## config.mk

```make
export PLATFORM = ihp-sg13g2
export DESIGN_NAME = asi_arb_flat
export DESIGN_NICKNAME = d
export VERILOG_FILES = /design/src/rtl/asi_pkg.sv /design/src/rtl/asi_arb_if.sv /design/src/rtl/asi_arb_qpipe.sv /design/src/rtl/asi_arb.sv /design/src/flat_wrapper.sv
export SDC_FILE = /design/constraint.sdc
export NUM_CORES = 1
export LEC_CHECK = 0
export ABC_CLOCK_PERIOD_IN_PS = 2000
export BUFFER_PORTS_ARGS = -buffer_cell sg13g2_buf_2
export CAP_MARGIN = 0
export CORE_AREA = 18 18 127 130
export DETAILED_ROUTE_END_ITERATION = 16
export DIE_AREA = 0 0 145 148
export HOLD_SLACK_MARGIN = 0.1
export PLACE_DENSITY_LB_ADDON = 0.2
export SKIP_CTS_REPAIR_TIMING = 1
export SKIP_LAST_GASP = 1
export SLEW_MARGIN = 40
export SYNTH_ARGS = -nofsm -noshare
export SYNTH_HDL_FRONTEND = slang
export SYNTH_HIERARCHICAL = 1
export SYNTH_SLANG_ARGS = --single-unit
export TNS_END_PERCENT = 5
```

## constraint.sdc

```tcl
create_clock -name usr_clk -period 2 [get_ports usr_clk]
set_input_delay 0.4 -clock usr_clk [delete_from_list [all_inputs] [get_ports usr_clk]]
set_output_delay 0.4 -clock usr_clk [all_outputs]
set_load 0.1 [all_outputs]
```

## src/rtl/asi_pkg.sv

```systemverilog
// Shared types for the ASI RAM arbiter: arbitration state encoding,
// streak counter width and a small helper to name the opposite side.
package asi_pkg;

    localparam int ASI_CNT_W = 4;
    localparam int ASI_Q_W   = 2;

    typedef enum logic [1:0] {
        IDLE  = 2'd0,
        READ  = 2'd1,
        WRITE = 2'd2
    } asi_state_e;

    function automatic asi_state_e asi_other(input asi_state_e s);
        return (s == READ) ? WRITE : READ;
    endfunction

endpackage

```

## src/rtl/asi_arb_if.sv

```systemverilog
// Requester/RAM bundle for the ASI arbiter. The requester side (read and
// write engines) is the master; the arbiter itself is the slave.
interface asi_arb_if #(
    parameter int AXI_DW     = 128,
    parameter int AXI_AW     = 40,
    parameter int AXI_WSTRBW = AXI_DW / 8
);
    logic                  rreq;
    logic                  wreq;
    logic                  rbeat;
    logic                  rlast;
    logic                  wbeat;
    logic                  wlast;
    logic [AXI_AW-1:0]     raddr;
    logic [AXI_AW-1:0]     waddr;
    logic [AXI_DW-1:0]     wdata;
    logic [AXI_WSTRBW-1:0] wstrb;

    logic                  rgnt;
    logic                  wgnt;
    logic [AXI_AW-1:0]     usr_a;
    logic                  usr_ce;
    logic [AXI_DW-1:0]     usr_d;
    logic [AXI_WSTRBW-1:0] usr_we;

    logic                  q_valid;
    logic                  q_last;
    logic                  err_beat;

    modport master (
        output rreq, wreq, rbeat, rlast, wbeat, wlast, raddr, waddr, wdata, wstrb,
        input  rgnt, wgnt, usr_a, usr_ce, usr_d, usr_we, q_valid, q_last, err_beat
    );

    modport slave (
        input  rreq, wreq, rbeat, rlast, wbeat, wlast, raddr, waddr, wdata, wstrb,
        output rgnt, wgnt, usr_a, usr_ce, usr_d, usr_we, q_valid, q_last, err_beat
    );
endinterface

```

## src/rtl/asi_arb_qpipe.sv

```systemverilog
// Fixed-depth delay line that lines up read-beat markers with the RAM's
// read data. Every stage clears on reset so nothing stale emerges later.
module asi_arb_qpipe #(
    parameter int W     = 2,
    parameter int DEPTH = 1
) (
    input  logic         usr_clk,
    input  logic         usr_reset_n,
    input  logic [W-1:0] i_d,
    output logic [W-1:0] o_q
);
    logic [W-1:0] r_pipe [DEPTH];

    // Shift the markers one stage per clock
    always_ff @(posedge usr_clk or negedge usr_reset_n) begin
        if (!usr_reset_n) begin
            for (int i = 0; i < DEPTH; i++) r_pipe[i] <= '0;
        end else begin
            r_pipe[0] <= i_d;
            for (int i = 1; i < DEPTH; i++) r_pipe[i] <= r_pipe[i-1];
        end
    end

    assign o_q = r_pipe[DEPTH-1];
endmodule

```

## src/rtl/asi_arb.sv

```systemverilog
// Burst-atomic arbiter sharing one single-port RAM between a read engine
// and a write engine. Grants change only at a burst's last beat; a streak
// counter bounds how long one side may starve the other.
module asi_arb
    import asi_pkg::*;
#(
    parameter int AXI_DW     = 128,
    parameter int AXI_AW     = 40,
    parameter int AXI_WSTRBW = AXI_DW / 8,
    parameter int ARB_PRI    = 0,
    parameter int ARB_MAXC   = 4,
    parameter int SLV_WS     = 1
) (
    input  logic      usr_clk,
    input  logic      usr_reset_n,
    asi_arb_if.slave  bus
);
    localparam asi_state_e           PRI_SIDE  = (ARB_PRI != 0) ? READ : WRITE;
    localparam logic [ASI_CNT_W-1:0] MAXC_LAST = ASI_CNT_W'(ARB_MAXC - 1);

    asi_state_e           r_state;
    logic [ASI_CNT_W-1:0] r_cnt;
    logic                 r_rgnt;
    logic                 r_wgnt;
    logic                 r_err;

    asi_state_e            w_other;
    asi_state_e            w_idle_pick;
    logic                  w_cur_req;
    logic                  w_oth_req;
    logic                  w_pri_oth;
    logic                  w_burst_end;
    logic                  w_yield;
    logic                  w_stray;
    logic                  w_rd_fire;
    logic [ASI_Q_W-1:0]    w_q;
    logic [AXI_AW-1:0]     w_addr;
    logic [AXI_DW-1:0]     w_data;
    logic [AXI_WSTRBW-1:0] w_we;

    // Arbitration decision terms relative to the side currently holding the grant
    assign w_other     = asi_other(r_state);
    assign w_idle_pick = (bus.rreq && bus.wreq) ? PRI_SIDE : (bus.rreq ? READ : WRITE);
    assign w_cur_req   = (r_state == READ) ? bus.rreq : bus.wreq;
    assign w_oth_req   = (r_state == READ) ? bus.wreq : bus.rreq;
    assign w_pri_oth   = (w_other == PRI_SIDE);
    assign w_burst_end = ((r_state == READ)  && bus.rbeat && bus.rlast) ||
                         ((r_state == WRITE) && bus.wbeat && bus.wlast);
    assign w_yield     = w_oth_req && (!w_cur_req || w_pri_oth || (r_cnt == MAXC_LAST));

    // Grant FSM: state, streak counter and registered grant outputs move together
    always_ff @(posedge usr_clk or negedge usr_reset_n) begin
        if (!usr_reset_n) begin
            r_state <= IDLE;
            r_cnt   <= '0;
            r_rgnt  <= 1'b0;
            r_wgnt  <= 1'b0;
        end else begin
            case (r_state)
                IDLE: begin
                    r_cnt <= '0;
                    if (bus.rreq || bus.wreq) begin
                        r_state <= w_idle_pick;
                        r_rgnt  <= (w_idle_pick == READ);
                        r_wgnt  <= (w_idle_pick == WRITE);
                    end
                end
                READ, WRITE: begin
                    if (w_burst_end) begin
                        if (w_yield) begin
                            r_state <= w_other;
                            r_rgnt  <= (w_other == READ);
                            r_wgnt  <= (w_other == WRITE);
                            r_cnt   <= '0;
                        end else if (w_cur_req) begin
                            // Only a streak that actually keeps someone waiting is counted
                            r_cnt <= w_oth_req ? r_cnt + 1'b1 : '0;
                        end else begin
                            r_state <= IDLE;
                            r_rgnt  <= 1'b0;
                            r_wgnt  <= 1'b0;
                            r_cnt   <= '0;
                        end
                    end
                end
                default: begin
                    r_state <= IDLE;
                    r_rgnt  <= 1'b0;
                    r_wgnt  <= 1'b0;
                    r_cnt   <= '0;
                end
            endcase
        end
    end

    assign w_stray = (bus.rbeat && !r_rgnt) || (bus.wbeat && !r_wgnt);

    // Sticky protocol-error flag for beats issued without a grant
    always_ff @(posedge usr_clk or negedge usr_reset_n) begin
        if (!usr_reset_n) begin
            r_err <= 1'b0;
        end else if (w_stray) begin
            r_err <= 1'b1;
        end
    end

    // RAM port: only the granted side reaches the memory
    assign w_rd_fire = r_rgnt && bus.rbeat;
    assign w_addr    = r_wgnt ? bus.waddr : bus.raddr;
    assign w_data    = bus.wdata;
    assign w_we      = (r_wgnt && bus.wbeat) ? bus.wstrb : '0;

    assign bus.rgnt     = r_rgnt;
    assign bus.wgnt     = r_wgnt;
    assign bus.usr_ce   = w_rd_fire || (r_wgnt && bus.wbeat);
    assign bus.usr_a    = w_addr;
    assign bus.usr_d    = w_data;
    assign bus.usr_we   = w_we;
    assign bus.err_beat = r_err;

    // Read markers travel alongside the RAM latency, independent of later grants
    asi_arb_qpipe #(
        .W     (ASI_Q_W),
        .DEPTH (SLV_WS)
    ) u_qpipe (
        .usr_clk     (usr_clk),
        .usr_reset_n (usr_reset_n),
        .i_d         ({w_rd_fire, w_rd_fire && bus.rlast}),
        .o_q         (w_q)
    );

    assign bus.q_valid = w_q[1];
    assign bus.q_last  = w_q[0];
endmodule

```

## src/flat_wrapper.sv

```systemverilog
// flat-port wrapper written by rule: the top's interface ports become plain ports
module asi_arb_flat import asi_pkg::*;
#(
    parameter int AXI_DW     = 128,
    parameter int AXI_AW     = 40,
    parameter int AXI_WSTRBW = AXI_DW / 8,
    parameter int ARB_PRI    = 0,
    parameter int ARB_MAXC   = 4,
    parameter int SLV_WS     = 1
)
  (usr_clk, usr_reset_n, bus_rreq, bus_wreq, bus_rbeat, bus_rlast, bus_wbeat, bus_wlast, bus_raddr, bus_waddr, bus_wdata, bus_wstrb, bus_rgnt, bus_wgnt, bus_usr_a, bus_usr_ce, bus_usr_d, bus_usr_we, bus_q_valid, bus_q_last, bus_err_beat);
  asi_arb_if #(.AXI_DW(AXI_DW), .AXI_AW(AXI_AW), .AXI_WSTRBW(AXI_WSTRBW)) bus_i ();
  input  logic usr_clk;
  input  logic usr_reset_n;
  input wire logic [$bits(bus_i.rreq)-1:0] bus_rreq;
  input wire logic [$bits(bus_i.wreq)-1:0] bus_wreq;
  input wire logic [$bits(bus_i.rbeat)-1:0] bus_rbeat;
  input wire logic [$bits(bus_i.rlast)-1:0] bus_rlast;
  input wire logic [$bits(bus_i.wbeat)-1:0] bus_wbeat;
  input wire logic [$bits(bus_i.wlast)-1:0] bus_wlast;
  input wire logic [$bits(bus_i.raddr)-1:0] bus_raddr;
  input wire logic [$bits(bus_i.waddr)-1:0] bus_waddr;
  input wire logic [$bits(bus_i.wdata)-1:0] bus_wdata;
  input wire logic [$bits(bus_i.wstrb)-1:0] bus_wstrb;
  output wire logic [$bits(bus_i.rgnt)-1:0] bus_rgnt;
  output wire logic [$bits(bus_i.wgnt)-1:0] bus_wgnt;
  output wire logic [$bits(bus_i.usr_a)-1:0] bus_usr_a;
  output wire logic [$bits(bus_i.usr_ce)-1:0] bus_usr_ce;
  output wire logic [$bits(bus_i.usr_d)-1:0] bus_usr_d;
  output wire logic [$bits(bus_i.usr_we)-1:0] bus_usr_we;
  output wire logic [$bits(bus_i.q_valid)-1:0] bus_q_valid;
  output wire logic [$bits(bus_i.q_last)-1:0] bus_q_last;
  output wire logic [$bits(bus_i.err_beat)-1:0] bus_err_beat;
  assign bus_i.rreq = bus_rreq;
  assign bus_i.wreq = bus_wreq;
  assign bus_i.rbeat = bus_rbeat;
  assign bus_i.rlast = bus_rlast;
  assign bus_i.wbeat = bus_wbeat;
  assign bus_i.wlast = bus_wlast;
  assign bus_i.raddr = bus_raddr;
  assign bus_i.waddr = bus_waddr;
  assign bus_i.wdata = bus_wdata;
  assign bus_i.wstrb = bus_wstrb;
  assign bus_rgnt = bus_i.rgnt;
  assign bus_wgnt = bus_i.wgnt;
  assign bus_usr_a = bus_i.usr_a;
  assign bus_usr_ce = bus_i.usr_ce;
  assign bus_usr_d = bus_i.usr_d;
  assign bus_usr_we = bus_i.usr_we;
  assign bus_q_valid = bus_i.q_valid;
  assign bus_q_last = bus_i.q_last;
  assign bus_err_beat = bus_i.err_beat;
  asi_arb #(.AXI_DW(AXI_DW), .AXI_AW(AXI_AW), .AXI_WSTRBW(AXI_WSTRBW), .ARB_PRI(ARB_PRI), .ARB_MAXC(ARB_MAXC), .SLV_WS(SLV_WS)) u_core (.usr_clk(usr_clk), .usr_reset_n(usr_reset_n), .bus(bus_i));
endmodule
```

## After elaboration in Yosys (flattened, before gate mapping)

Cells that the tools add are included.

- Equality and inequality tests: 10
- Add/subtract/negate cells: 1
- Multiplexer cells: 26
- Reductions and logical operators: 23

Operators with widths:

| kind | count |
|---|---|
| two-way mux 40 bit | 1 |
| two-way mux 4 bit | 5 |
| two-way mux 16 bit | 1 |
| two-way mux 2 bit | 7 |
| logical AND 1 bit | 11 |
| two-way mux 1 bit | 9 |
| == test 2 x 1 -> 1 bit, second input constant | 3 |
| == test 2 bit, second input constant | 3 |
| logical OR 1 bit | 6 |
| adder 4 x 1 -> 4 bit, second input constant | 1 |
| == test 4 x 2 -> 1 bit, second input constant | 1 |
| inequality test 2 x 1 -> 1 bit, second input constant | 2 |
| one-hot mux 1 bit (2 select lines) | 2 |
| one-hot mux 2 bit (2 select lines) | 1 |
| zero test 1 bit | 3 |
| inequality test 3 bit, second input constant | 1 |
| AND reduction 3 bit | 1 |
| zero test 2 bit | 1 |
| OR reduction 2 bit | 1 |

- Output and inout bits: 190
- Flip-flop bits (word level): 11
- Bits of input ports: 232
- Word-level logic and storage cells: 66

## Depth between registers and ports, before layout

Gate-level depths: netlist (run 1).

- Depth after elaboration: 9
- Gate-level depth with buffers: 6
- Mapped depth without buffers: 4

## Cells and area by module

The synthesis (run 1) kept the hierarchy.

By module, submodules not included:

| module | cells an instance | seq. area each (µm²) | times used | area an instance (µm²) |
|---|---|---|---|---|
| asi_arb | 245 | 342.9 | 1 | 2658.1 |
| asi_arb_qpipe | 2 | 98.0 | 1 | 98.0 |

## Least setup slack after synthesis (run 1)

OpenSTA, ideal clock, no wires.

- Path type: register to output
- From: register, netlist name u_core/r_state[1]
- To: output bus_usr_we[11]
- Setup slack: 0.271 ns
- Data arrival time: 1.329 ns
- Data required time: 1.600 ns
- Stages on the path, launching flop included: 6
- Path buffers: 3
- Cells stage by stage: dfrbpq_1 -> buf_8 -> and2_1 -> buf_2 -> buf_1 -> and2_1

RTL lines:

| item | RTL line | source |
|---|---|---|
| to (decl) | flat_wrapper.sv:30 | `output wire logic [$bits(bus_i.usr_we)-1:0] bus_usr_we;` |

==> impl_metrics.py, run 1 <==
metrics = {
    "drt": {
        "vias": 1653,
        "wl_mm": 11.8,
        "dr.pass1.iters": 4,
        "route.detailed.drc": 0,
        "ant_nets": 0,
        "detail_route.wl_per_cell_um": 40.6,
        "drt-initial-drc-count": 78,
        "via_per_inst": 5.68,
    },
    "synth": {
        "synthDistinctLibCells": 23,
        "syn-num-nets": 479,
        "synthCells": 247,
        "yosys_warnings": 5,
        "synth_seq_cells": 9,
        "synth_area_sq_mm": 0.00276,
        "ys_seq_area_frac": 0.160,
        "avgSynthCellArea_sq_um": 11.2,
    },
    "cts": {
        "cts_tree": "done",
        "clock_path_buffers": 2,
        "h-tree-depth": 1,
        "root_buffer": "buf_4",
        "clk_pin_slew_ns": 0.04,
        "insertion_delay_ns": 0.17,
        "cts_made_buffers": 3,
        "cts.sinks": 9,
    },
    "critical_path": {
        "slowest_delay_ns": 0.27,
        "cp_max_fo": 8,
        "start_kind": "flop",
        "r2r_slack_ns": 0.86,
        "critPathTopFamily": "buffers and inverters",
        "path_cells": "buf_1 > buf_1 > mux2_1 > buf_2",
        "crit_buf_inv": 3,
        "criticalPathCategory": "reg -> out",
        "cp-end-kind": "output pin",
        "crit_path_frequent_cell": "buf_1",
        "cp.required_ns": 1.60,
        "crit_slowest_cell": "dfrbpq_1",
        "arrival_ns": 1.33,
    },
    "hold_path": {
        "min_path_type": "reg -> reg",
    },
    "floorplan": {
        "die_h_um": 148,
        "dieArea_sq_mm": 0.0215,
        "ios": 422,
        "die_w_um": 145,
        "nWellTaps": 0,
        "start_util": 0.232,
        "core_sq_mm": 0.0119,
        "num_rows": 29,
    },
    "power": {
        "power_uw": 2320,
        "p_leak_uw": 0.552,
        "power_density_mw_per_mm2": 691,
        "ir_drop_mv": 4.59,
    },
    "placed_design": {
        "preCtsSetupSlack_ns": 0.420,
        "hpwl_mm": 10.9,
        "globalplace.congestion": 0.632,
        "portBuffers": 165,
        "dp.cells": 287,
        "placed_area_sq_mm": 0.00331,
    },
    "global_route": {
        "top_usage_layer": "Metal2",
        "grt_max_degree": 9,
        "use_metal2": 0.127,
        "grt_use_metal3": 0.123,
        "grt_antenna_before_repair": 0,
        "gr-total-overflow": 0,
        "gr-usage-metal4": 0.0200,
        "grt_use_total": 0.0690,
        "grt_pass1_wl_mm": 15.8,
        "grt_pass1_vias": 1894,
    },
    "layout": {
        "layout.nets": 524,
        "drive_gt1_frac": 0.581,
        "synthToLayoutAreaGrowth_pct": 21.9,
        "finalNonFillerCells": 291,
        "antennaDiodeCount": 0,
        "final_area_sq_mm": 0.00336,
    },
    "timing": {
        "slew_headroom": 0.910,
        "finClkSkew_ns": 0.000335,
        "setup_ws_ns": 0.273,
        "tns_ns": 0,
        "slew_violations": 0,
        "worstMarginPinSlew_ns": 0.226,
        "finalSetupViolCount": 0,
        "rsz0062_at_grt": "no",
        "layout_min_cycle_time_ns": 1.73,
        "min_period_over_period": 0.863,
        "clock.fmax_mhz": 579,
        "fanout_violations": 0,
        "finalHoldViolations": 0,
    },
    "job": {
        "cap_violations": 0,
    },
    "outcome": {
        "status": "complete, no violations",
    },
}
==> layout make-up <==
type | count | area [sq um]
timing repair buffer | 177 | 1580
fill | 843 | 8530
clock buffer | 3 | 43.5
clock inverter | 1 | 5.44
inverter | 7 | 38.1
sequential | 9 | 441
multi-input combinational | 94 | 1250
==> report_power, final <==
group / switching [uW] / total, uW / internal, uW
sequential: 27.8 / 314 / 286
clock: 41.3 / 98.2 / 56.5
combinational: 1390 / 1910 / 520
==> metal layers <==
| layer | wire length [um] | vias to the layer above |
|---|---|---|
| Metal3 | 5990 | 70 |
| Metal4 | 638 | 20 |
| Metal1 | - | 768 |
| Metal5 | 353 | - |
| Metal2 | 4830 | 795 |
==> stage by stage <==
stage / hold slack (ns) / utilization
2_1_floorplan: 0.293 / -
3_5_place_dp: 0.313 / 0.278
4_1_cts: 0.319 / 0.282
6_report: 0.324 / 0.282
3_3_place_gp: 0.301 / 0.278
5_1_grt: 0.333 / 0.282
==> final timing paths <==
kind / start / endpoint / cells after the start
max: u_core/r_state[1]$_DFFE_PN0P_ / bus_usr_a[23] / 4
min: u_core/bus.err_beat$_DFFE_PN0P_ / u_core/bus.err_beat$_DFFE_PN0P_ / 2
max reg2reg: u_core/r_state[1]$_DFFE_PN0P_ / u_core/r_cnt[3]$_DFFE_PN0P_ / 6
min reg2reg: u_core/bus.err_beat$_DFFE_PN0P_ / u_core/bus.err_beat$_DFFE_PN0P_ / 2
max in group asynchronous: usr_reset_n / u_core/u_qpipe/o_q[1]$_DFF_PN0_ / 2
min in group asynchronous: usr_reset_n / u_core/r_cnt[0]$_DFFE_PN0P_ / 1
==> worst reg2reg max path: stages (launching register included) <==
cell	delay, ns
dfrbpq_1	0.25
buf_1	0.13
nor2b_2	0.10
a22oi_1	0.13
buf_1	0.20
nand4_1	0.14
nand3_1	0.06
==> cell usage in the layout, fill, tap and decap left out, types with 3 or more instances in the layout <==
cell type and n:
buf_2 165, mux2_1 40, and2_1 19, buf_1 12, dfrbpq_1 9, inv_1 8, nand3_1 7, o21ai_1 4
buf_4 3, a21oi_1 3, nand2_1 3
==> sequential cells by signal, summed over array words and instances (netlist names) <==
signal / flops
u_core/r_state: 2
u_core/bus.err_beat: 1
u_core/u_qpipe/o_q: 2
u_core/r_cnt: 4
==> cells in the mapped netlist <==
master    instances  area, sq um
buf_1           133          965
mux2_1           40          726
and2_1           19          172
dfrbpq_1          9          441
inv_1             7         38.1
nand3_1           7         63.5
o21ai_1           4         36.3
a21oi_1           3         27.2
nand2_1           3         21.8
a21o_1            2         25.4
a221oi_1          2         29.0
and3_1            2         25.4
buf_2             2         18.1
buf_8             2         47.2
nand2b_1          2         18.1
nand4_1           2         21.8
nor3_1            2         18.1
a22oi_1           1         10.8
nand3b_1          1         12.7
nor2_1            1         7.26
nor2b_1           1         9.07
nor2b_2           1         12.7
or2_1             1         9.07
==> cell families after synthesis <==
| family | synth area share |
|---|---|
| AND/OR/NAND/NOR | 0.142 |
| flip-flops | 0.160 |
| AO/OA/AOI/OAI | 0.0467 |
| buffers and inverters | 0.388 |
| multiplexers | 0.263 |
Power figures use the tool's default switching activity.
==> run 2, diff against run 1 <==
==> constraint.sdc (replaced) <==
create_clock -name usr_clk -period 2 [get_ports usr_clk]
set_input_delay 0.2 -clock usr_clk [delete_from_list [all_inputs] [get_ports usr_clk]]
set_output_delay 0.2 -clock usr_clk [all_outputs]
set_load 0.1 [all_outputs]
==> impl_metrics.py, run 2 (synthesized netlist as in run 1, its figures left out) <==
metrics = {
    "critical_path": {
        "crit_slowest_cell": "dfrbpq_1",
        "cp_max_fo": 8,
        "path_cells": "buf_2 > buf_1 > mux2_1 > buf_2",
        "start_kind": "flop",
        "arrival_ns": 1.31,
        "slowest_delay_ns": 0.31,
        "criticalPathCategory": "reg -> out",
        "cp-end-kind": "output pin",
        "cp.required_ns": 1.80,
        "crit_path_frequent_cell": "buf_2",
    },
    "hold_path": {
        "min_path_type": "in -> async",
    },
    "global_route": {
        "grt_antenna_before_repair": 0,
        "grt_use_total": 0.0679,
        "gr-total-overflow": 0,
        "grt_max_degree": 9,
        "grt_pass1_vias": 1806,
        "grt_pass1_wl_mm": 15.4,
    },
    "placed_design": {
        "dp.cells": 285,
        "hpwl_mm": 10.9,
        "portBuffers": 165,
        "globalplace.congestion": 0.629,
    },
    "drt": {
        "via_per_inst": 5.61,
        "dr.pass1.iters": 3,
        "detail_route.wl_per_cell_um": 41.2,
        "top_layer": "Metal5",
        "ant_nets": 0,
        "metal4_length_um": 559,
        "vias": 1621,
        "wl_metal3_mm": 6.21,
        "wl_metal2_mm": 4.90,
        "drt-initial-drc-count": 49,
        "wl_mm": 11.9,
        "route.detailed.drc": 0,
    },
    "layout": {
        "finalNonFillerCells": 289,
        "layout.nets": 522,
        "antennaDiodeCount": 0,
        "final_common_cell": "buf_2",
        "largest-register": "u_core/r_cnt",
        "synthToLayoutAreaGrowth_pct": 21.4,
        "drive_gt1_frac": 0.588,
        "layout_common_cells": "buf_2, mux2_1, and2_1",
        "largest_reg_flops": 4,
    },
    "timing": {
        "fanout_violations": 0,
        "layout_min_cycle_time_ns": 1.51,
        "finClkSkew_ns": 0.00198,
        "finalSetupViolCount": 0,
        "finalHoldViolations": 0,
        "slew_headroom": 0.901,
        "tns_ns": 0,
        "rsz0062_at_grt": "no",
        "slew_violations": 0,
        "clock.fmax_mhz": 662,
        "worstMarginPinSlew_ns": 0.249,
        "min_period_over_period": 0.755,
    },
    "cts": {
        "cts_made_buffers": 3,
        "clk_pin_slew_ns": 0.04,
        "root_buffer": "buf_4",
        "cts.sinks": 9,
        "h-tree-depth": 1,
        "insertion_delay_ns": 0.17,
        "clock_path_buffers": 2,
        "cts_tree": "done",
    },
    "floorplan": {
        "start_util": 0.232,
        "nWellTaps": 0,
        "core_sq_mm": 0.0119,
        "dieArea_sq_mm": 0.0215,
        "die_w_um": 145,
        "num_rows": 29,
        "ios": 422,
        "die_h_um": 148,
    },
    "power": {
        "p_leak_uw": 0.550,
        "power_density_mw_per_mm2": 694,
        "ir_drop_mv": 6.73,
    },
    "outcome": {
        "status": "complete, no violations",
    },
    "job": {
        "cap_violations": 0,
    },
}
run 2: cell types whose count changed in the layout (fill, tap and decap cells not counted):
cell   before  now
buf_2     165  166
buf_1      12    9
run 2: worst max-delay path, delay by kind of cell, from the launching register on:
family	cells	cell delay [ns]
mux	1	0.21
flops	1	0.31
buf+inv	3	0.62
run 2: cell type report:
cell class                 count  area [sq um]
fill                         852          8550
clock buffer                   3          43.5
timing repair buffer         175          1570
multi-input combinational     94          1250
inverter                       7          38.1
clock inverter                 1          5.44
sequential                     9           441
run 2: final timing paths:
check | startpoint | end | slack (ns) | depth (start not counted)
setup / recovery | u_core/r_state[1]$_DFFE_PN0P_ | bus_usr_a[12] | 0.49 | 4
hold / removal | usr_reset_n | u_core/u_qpipe/o_q[0]$_DFF_PN0_ | 0.20 | 1
setup reg to reg | u_core/r_state[1]$_DFFE_PN0P_ | u_core/r_cnt[1]$_DFFE_PN0P_ | 0.73 | 6
hold reg to reg | u_core/bus.err_beat$_DFFE_PN0P_ | u_core/bus.err_beat$_DFFE_PN0P_ | 0.31 | 2
max in group asynchronous | usr_reset_n | u_core/r_cnt[3]$_DFFE_PN0P_ | 1.49 | 2
min in group usr_clk | bus_rlast | u_core/u_qpipe/o_q[0]$_DFF_PN0_ | 0.21 | 2
run 2: per-layer routing:
metal   global-route usage  vias to the layer above
Metal1                   -                      765
Metal2               0.127                      776
Metal3               0.124                       66
Metal4              0.0165                       14
Metal5             0.00524                        -
run 2: power breakdown:
part	switching (uW)	total, uW	internal [uW]
Clock	41.4	98.3	56.5
Sequential	32.6	319	286
Combinational	1390	1900	516
run 2: per-stage QoR:
| step | power, uW | util | cell area (sq um) | hold WS [ns] | setup slack [ns] |
|---|---|---|---|---|---|
| after floorplan | 2370 | - | 2760 | 0.287 | 0.471 |
| after global placement | 2240 | 0.277 | 3300 | 0.306 | 0.643 |
| after detailed placement | 2240 | 0.277 | 3300 | 0.304 | 0.612 |
| after CTS | 2350 | 0.281 | 3350 | 0.193 | 0.423 |
| after global routing | 2420 | 0.281 | 3350 | 0.184 | 0.353 |
| final | 2320 | 0.281 | 3350 | 0.196 | 0.490 |
==> run 3, diff against run 2 <==
- ABC_CLOCK_PERIOD_IN_PS: 2000 -> 1500
- CORE_AREA: 18 18 127 130 -> 18 18 128 131
- DIE_AREA: 0 0 145 148 -> 0 0 146 149
- clock period: 2 -> 1.5 ns (I/O delays scaled with it)
==> impl_metrics.py, run 3 (synthesized netlist as in run 1, its figures left out) <==
metrics = {
    "timing": {
        "slew_headroom": 0.905,
        "tns_ns": 0,
        "worstMarginPinSlew_ns": 0.238,
        "layout_min_cycle_time_ns": 1.35,
        "finClkSkew_ns": 0.00171,
        "fanout_violations": 0,
        "rsz0062_at_grt": "no",
        "clock.fmax_mhz": 741,
        "finalHoldViolations": 0,
        "holdWs_ns": 0.157,
        "slew_violations": 0,
        "min_period_over_period": 0.899,
        "finalSetupViolCount": 0,
    },
    "critical_path": {
        "reg2regPathDepth": 5,
        "arrival_ns": 1.20,
        "r2r_start": "u_core/r_state[0]$_DFFE_PN0P_",
        "criticalPathCategory": "reg -> out",
        "cp.required_ns": 1.35,
        "cp-end-kind": "output pin",
        "start_kind": "flop",
        "cp_max_fo": 8,
        "r2r_slack_ns": 0.48,
        "reg2reg_to": "u_core/r_cnt[1]$_DFFE_PN0P_",
    },
    "global_route": {
        "grt_max_degree": 9,
        "grt_use_total": 0.0707,
        "grt_pass1_wl_mm": 16.1,
        "gr-total-overflow": 0,
        "grt_pass1_vias": 1770,
        "grt_antenna_before_repair": 0,
    },
    "outcome": {
        "status": "complete, no violations",
    },
    "layout": {
        "antennaDiodeCount": 0,
        "n_fill_cell": 856,
        "regArea_sq_um": 441,
        "multi_input_area_sq_mm": 0.00125,
        "largest-register": "u_core/r_cnt",
        "layout.nets": 523,
        "finish.utilization": 0.279,
        "final_common_cell": "buf_2",
        "synthToLayoutAreaGrowth_pct": 21.6,
        "drive_gt1_frac": 0.583,
        "layout_common_cells": "buf_2, mux2_1, and2_1",
        "final_area_sq_mm": 0.00335,
        "largest_reg_flops": 4,
    },
    "cts": {
        "clock_path_buffers": 2,
        "root_buffer": "buf_4",
        "cts_made_buffers": 3,
        "insertion_delay_ns": 0.17,
        "h-tree-depth": 1,
        "cts_tree": "done",
        "clk_pin_slew_ns": 0.04,
        "cts.sinks": 9,
    },
    "placed_design": {
        "globalplace.congestion": 0.633,
        "placed_area_sq_mm": 0.00330,
        "hpwl_mm": 11.3,
        "portBuffers": 165,
    },
    "drt": {
        "via_per_inst": 5.52,
        "detail_route.wl_per_cell_um": 42.5,
        "dr.pass1.iters": 4,
        "drt-initial-drc-count": 82,
        "vias": 1600,
        "route.detailed.drc": 0,
        "ant_nets": 0,
        "wl_mm": 12.3,
    },
    "power": {
        "power_density_mw_per_mm2": 925,
        "p_leak_uw": 0.558,
        "ir_drop_mv": 7.68,
        "power_uw": 3100,
    },
    "floorplan": {
        "dieArea_sq_mm": 0.0218,
        "core_sq_mm": 0.0120,
        "ios": 422,
        "die_h_um": 149,
        "start_util": 0.230,
        "die_w_um": 146,
        "num_rows": 29,
        "nWellTaps": 0,
    },
    "job": {
        "cap_violations": 0,
    },
    "hold_path": {
        "min_from": "bus_rlast",
        "holdPathStages": 2,
        "worstHoldEndpoint": "u_core/u_qpipe/o_q[0]$_DFF_PN0_",
        "min_path_type": "in -> reg",
    },
}
[run 3: changes by cell type in the layout (fill, tap and decap cells not counted), sizes merged]
cell,previous run,this run
buf,178,179
[run 3: critical path: stages, from the launching register on]
cell      delay (ns)
dfrbpq_1        0.23
buf_1           0.16
buf_1           0.23
mux2_1          0.21
buf_2           0.20
[run 3: report_power, final]
part           total, uW  switching (uW)  internal (uW)
sequential           413            31.7            382
combinational       2560            1870            690
clock                129            53.7           75.2
total               3100            1950           1150
[run 3: per-stage QoR]
stage | setup slack, ns | instances
2_1_floorplan | 0.0212 | 247
3_3_place_gp | 0.345 | 286
3_5_place_dp | 0.303 | 286
4_1_cts | 0.109 | 290
5_1_grt | 0.0293 | 290
6_report | 0.151 | 290
[run 3: cell type report]
class / instances / share of cell area
clock buffer: 3 / 0.0130
clock inverter: 1 / 0.00162
inverter: 7 / 0.0114
timing repair buffer: 176 / 0.470
sequential: 9 / 0.132
multi-input combinational: 94 / 0.372
[run 3: layer usage]
metal,wire [um],part of all wire,GRT usage,vias up
Metal1,-,-,-,765
Metal2,5440,0.44,0.143,799
Metal3,6600,0.54,0.133,34
Metal4,282,0.023,0.00876,2
Metal5,9,0.00073,0,-
[run 3: worst max-delay path by stage]
stage                                        from             end  slack [ns]
finish              u_core/r_state[1]$_DFFE_PN0P_   bus_usr_a[22]        0.15
global route        u_core/r_state[1]$_DFFE_PN0P_   bus_usr_a[22]        0.03
CTS                 u_core/r_state[1]$_DFFE_PN0P_   bus_usr_a[22]        0.11
detailed placement  u_core/r_state[1]$_DFFE_PN0P_   bus_usr_a[22]        0.30
global placement    u_core/r_state[1]$_DFFE_PN0P_    bus_usr_a[3]        0.34
floorplan           u_core/r_state[1]$_DFFE_PN0P_  bus_usr_we[11]        0.02
